<file path="src/rtl/mips_pipe_pkg.sv">
// Shared pipeline definitions: datapath widths, NOP encoding and the fetch entry
// carried from the prefetch queue into the issue pipe register.
`default_nettype none

package mips_pipe_pkg;

  localparam int PC_W    = 32;
  localparam int INSTR_W = 32;

  localparam logic [INSTR_W-1:0] NOP_INSTR = 32'h0000_0000;

  typedef struct packed {
    logic [PC_W-1:0]    pc;
    logic [INSTR_W-1:0] instr;
  } fetch_entry_t;

endpackage

`default_nettype wire

</file>
<file path="src/rtl/fetch_buf_ram.sv">
// DEPTH x WIDTH register array for the prefetch queue: one synchronous write
// port and one asynchronous read port.
`default_nettype none

module fetch_buf_ram #(
  parameter int DEPTH = 4,
  parameter int WIDTH = 64
) (
  input  logic                     clk,
  input  logic                     wr_en,
  input  logic [$clog2(DEPTH)-1:0] wr_addr,
  input  logic [WIDTH-1:0]         wr_data,
  input  logic [$clog2(DEPTH)-1:0] rd_addr,
  output logic [WIDTH-1:0]         rd_data
);

  logic [WIDTH-1:0] mem [DEPTH];

  always_ff @(posedge clk) begin
    if (wr_en) mem[wr_addr] <= wr_data;
  end

  assign rd_data = mem[rd_addr];

endmodule

`default_nettype wire

</file>
<file path="src/rtl/fetch_prefetch_buf.sv">
// Show-ahead prefetch queue between fetch and issue; buffers {next_seq_pc, instr}.
// Optional same-cycle empty-queue bypass is enabled by defining FETCH_BUF_BYPASS_EN.
`default_nettype none

module fetch_prefetch_buf
  import mips_pipe_pkg::*;
#(
  parameter int DEPTH   = 4,
  parameter int PC_W    = mips_pipe_pkg::PC_W,
  parameter int INSTR_W = mips_pipe_pkg::INSTR_W
) (
  input  logic                     clk,
  input  logic                     reset,
  input  logic                     flush_i,
  input  logic                     push_i,
  input  logic [PC_W-1:0]          push_pc_i,
  input  logic [INSTR_W-1:0]       push_instr_i,
  input  logic                     pop_i,
  output logic                     valid_o,
  output logic [PC_W-1:0]          next_pc_o,
  output logic [INSTR_W-1:0]       instr_o,
  output logic                     full_o,
  output logic                     empty_o,
  output logic [$clog2(DEPTH):0]   count_o
);

  localparam int AW = $clog2(DEPTH);
  localparam int CW = AW + 1;
  localparam int EW = PC_W + INSTR_W;

  logic [AW-1:0] wr_ptr, rd_ptr;
  logic [CW-1:0] count;
  logic [EW-1:0] rd_data;

  logic stored_valid, bypass, pop_acc, push_acc, wr_en, rd_adv;

  assign stored_valid = (count != '0);

`ifdef FETCH_BUF_BYPASS_EN
  assign bypass = !stored_valid && push_i && !flush_i && !reset;
`else
  assign bypass = 1'b0;
`endif

  assign valid_o  = stored_valid || bypass;
  assign pop_acc  = pop_i && valid_o;
  assign push_acc = push_i && (!full_o || pop_acc);
  // A bypassed entry that is popped in the same cycle never touches storage.
  assign wr_en    = push_acc && !(bypass && pop_i) && !flush_i && !reset;
  assign rd_adv   = pop_acc && stored_valid && !flush_i && !reset;

  assign full_o  = (count == CW'(DEPTH));
  assign empty_o = !stored_valid;
  assign count_o = count;

  always_ff @(posedge clk) begin
    if (reset || flush_i) begin
      wr_ptr <= '0;
      rd_ptr <= '0;
      count  <= '0;
    end else begin
      if (wr_en)  wr_ptr <= wr_ptr + AW'(1);
      if (rd_adv) rd_ptr <= rd_ptr + AW'(1);
      count <= count + CW'(wr_en) - CW'(rd_adv);
    end
  end

  fetch_buf_ram #(
    .DEPTH (DEPTH),
    .WIDTH (EW)
  ) u_ram (
    .clk     (clk),
    .wr_en   (wr_en),
    .wr_addr (wr_ptr),
    .wr_data ({push_pc_i, push_instr_i}),
    .rd_addr (rd_ptr),
    .rd_data (rd_data)
  );

  always_comb begin
    next_pc_o = '0;
    instr_o   = INSTR_W'(NOP_INSTR);
    if (stored_valid) begin
      next_pc_o = rd_data[EW-1 -: PC_W];
      instr_o   = rd_data[INSTR_W-1:0];
    end else if (bypass) begin
      next_pc_o = push_pc_i;
      instr_o   = push_instr_i;
    end
  end

endmodule

`default_nettype wire

</file>
<file path="config.mk">
export PLATFORM = asap7
export DESIGN_NAME = fetch_prefetch_buf
export DESIGN_NICKNAME = d
export VERILOG_FILES = /design/src/rtl/mips_pipe_pkg.sv /design/src/rtl/fetch_buf_ram.sv /design/src/rtl/fetch_prefetch_buf.sv
export SDC_FILE = /design/constraint.sdc
export NUM_CORES = 1
export LEC_CHECK = 0
export BUFFER_PORTS_ARGS = -buffer_cell BUFx4_ASAP7_75t_R
export CAP_MARGIN = 25
export CORE_MARGIN = 1
export CORE_UTILIZATION = 50
export CORNER = BC
export DETAILED_ROUTE_END_ITERATION = 10
export HOLD_SLACK_MARGIN = 15.0
export PLACE_DENSITY = 0.71
export SYNTH_ARGS = -nofsm -noshare
export SYNTH_HDL_FRONTEND = slang
export SYNTH_SLANG_ARGS = --single-unit
export TNS_END_PERCENT = 1
</file>
<file path="constraint.sdc">
# times in ps, capacitances in fF
create_clock -name clk -period 610 [get_ports clk]
set_clock_uncertainty 10 [all_clocks]
set_input_delay 0 -clock clk [delete_from_list [all_inputs] [get_ports clk]]
set_output_delay 0 -clock clk [all_outputs]
set_load 2 [all_outputs]
</file>
==> flow_summary_export.csv <==
group,metric,value,unit
critical_path,rr_startpoint,"count_o[1]",
yosys,synthesis.nets,1619,
routing,dr_wl_m3,2290,um
critical_path,rr_worst_depth,7,
sta,rsz0062_at_grt,"false",
routing,wl_per_cell,1.99,um
yosys,synthTopCellsByArea,"DFFHQNx1 41%, AO21x1 9.4%, OA211x2 8.2%, AND4x1 7.0%, INVx1 6.2%",
placement,hpwl,2200,um
global_routing,grt_pass1_wl,6950,um
routing,vias,16300,
yosys,ys_ff_latch,265,
yosys,synth_cells,1549,
global_routing,grt_max_degree,132,
sta,fmax,2600,MHz
sta,setup-violations-final,0,
placement,gp_congestion,0.532,
finish,area_growth,31.2,%
routing,drcViolationCount,0,
run,drv_cap,0,
yosys,synth_area,187,um2
floorplanning,die_h,21.3,um
routing,antenna_left,0,
finish,antennaDiodeCount,0,
clocking,cts_root_buf,"BUFx4",
finish,drive_above_1_share,49.0,%
finish,nNetsFinal,2250,
clocking,cts_buffers,30,
yosys,seq_area_frac_synth,41.4,%
clocking,insertion_delay,78,ps
routing,dr.pass1.iters,6,
yosys,async_reset_ff_share,0,%
placement,port_buffers,138,
critical_path,path_max_fanout,71,
yosys,synth_top_area_cell,"DFFHQNx1",
global_routing,grt_usage,11.5,%
critical_path,worst_setup_path_end_kind,"flip-flop",
floorplanning,die-area,455,um2
floorplanning,start_util,50.5,%
floorplanning,fp.dieW,21.3,um
floorplanning,row_count,71,
global_routing,grt_pass1_vias,14100,
clocking,cts_resized,0,
yosys,syn_avg_cell_area,0.121,um2
sta,min_period_over_period,63.0,%
critical_path,start_kind,"flip-flop",
sta,timing.slew.headroom,34.6,%
yosys,yosysWarnings,1,
routing,wl_m4,498,um
sta,fin_crit,384,ps
yosys,netlist.area_leader.share,41.4,%
sta,tns,0,ps
critical_path,ff2ff_setup_slack,226,ps
clocking,cts_setup_buffers,0,
critical_path,path_class,"flip-flop to flip-flop",
critical_path,worstSetupStartpoint,"count_o[1]",
sta,drv_slew,0,
routing,drt_iter0_markers,314,
hold_path,worstHoldPathType,"input port to flip-flop",
clocking,cts_tree,"done",
sta,hold_violations,0,
yosys,ys_types,25,
yosys,synth-main-ff-cell,"DFFHQNx1",
global_routing,grt_remaining_overflow,0,
critical_path,cp_data_required_time,665,ps
clocking,cts_hold_buf,353,
pwr,peakVddDrop,0.00200,V
sta,fin_ws,226,ps
floorplanning,floorplan.core_area,370,um2
clocking,cts_htree_levels,1,
floorplanning,boundaryPins,139,
placement,dp_slack,260,ps
critical_path,rr_endpoint,"u_ram.mem[1][34]",
run_status,outcome,"finished, final reports clean",
pwr,power_leakage,0.165,uW
yosys,netlist_top_cells_count,"265 x DFFHQNx1, 265 x INVx1, 200 x AO21x1, 132 x OA211x2, 130 x NAND2x1",
sta,tightest_slew,209,ps
routing,via_per_inst,6.95,
routing,wl,4650,um
finish,fillCellCount,1977,
clocking,path_clk_slew,13,ps
routing,drt-m2-wl,1760,um
pwr,power_density,7170,mW/mm2
clocking,cts_sinks,265,
clocking,clk_path_buf_depth,3,
critical_path,endpoint,"u_ram.mem[1][34]",
critical_path,arrival,439,ps
==> power breakdown <==
group	switching [uW]	internal, uW	total (uW)	leakage [uW]
registers	53.3	792	846	0.0430
clock network	237	289	525	0.00598
logic	147	240	387	0.116
==> how the worst min path moves through the flow <==
stage | start | to | slack (ps) | depth (start not counted)
after CTS | push_instr_i[6] | u_ram.mem[3][6] | -58 | 3
after floorplan | push_pc_i[1] | u_ram.mem[0][33] | -4 | 1
after global routing | push_pc_i[7] | u_ram.mem[2][39] | 15 | 9
after detailed placement | push_pc_i[1] | u_ram.mem[0][33] | 16 | 2
after global placement | push_pc_i[1] | u_ram.mem[0][33] | 16 | 2
final | push_pc_i[15] | u_ram.mem[3][47] | 18 | 9
==> sequential cells by signal, summed over array words and instances, names as in the netlist, named ones only <==
signal and count:
u_ram.mem 256, count_o 3, rd_ptr 2, wr_ptr 2
==> cells in the final DEF, fill, tap and decap left out, drive strengths merged <==
master and instances:
XOR2 1, AO21 257, OAI21 1, INV 265
OA21 67, NAND3 2, XNOR2 6, OR4 1
OA211 132, NOR2 3, NAND2 132, AND2 7
BUF 800, AND3 129, DFFHQN 265, FA 1
OR5 2, OR2 1, AND4 128
==> stage by stage <==
stage	power [uW]	util, %	cells	hold WS, ps	area [um2]
after floorplan	1110	-	1549	-4.43	187
after global placement	1150	52.4	1695	16.1	194
after detailed placement	1160	52.6	1697	16.1	194
after CTS	1720	61.5	2102	-58.1	227
after global routing	1800	66.3	2342	15.1	245
final	1760	66.3	2342	18.0	245
==> cell families after synthesis <==
| group | Yosys count | share of synthesized area [%] |
|---|---|---|
| compound gates | 457 | 24.4 |
| xor+xnor | 7 | 0.601 |
| flops | 265 | 41.4 |
| simple gates | 405 | 20.2 |
| fa+ha+maj | 1 | 0.109 |
| buf+inv | 414 | 13.3 |
==> layout make-up <==
cell class	count	area (um2)	share of cell area (%)
inverter	265	11.6	4.75
clock buffer	52	7.29	2.97
sequential	265	77.3	31.5
timing repair buffer	748	59.9	24.4
multi-input combinational	870	84.8	34.6
tap	142	4.14	1.69
==> worst max-delay path: stages (launching register included) <==
cell and delay [ps]:
DFFHQNx1 58, NAND2x1 28, OA211x2 91, BUFx3 67
AND3x1 28, BUFx2 14, AO21x1 10, BUFx2 13
==> layer usage <==
layer  track usage, %  up-vias  part of all wire, %
M7                  0        -                    0
M3               23.5     1028                   49
M2               27.6     8635                   38
M1                  -     6494                    -
M6                  0        0                    0
M5               1.83        0                  2.1
M4               2.79      121                   11
Power figures use the tool's default switching activity.
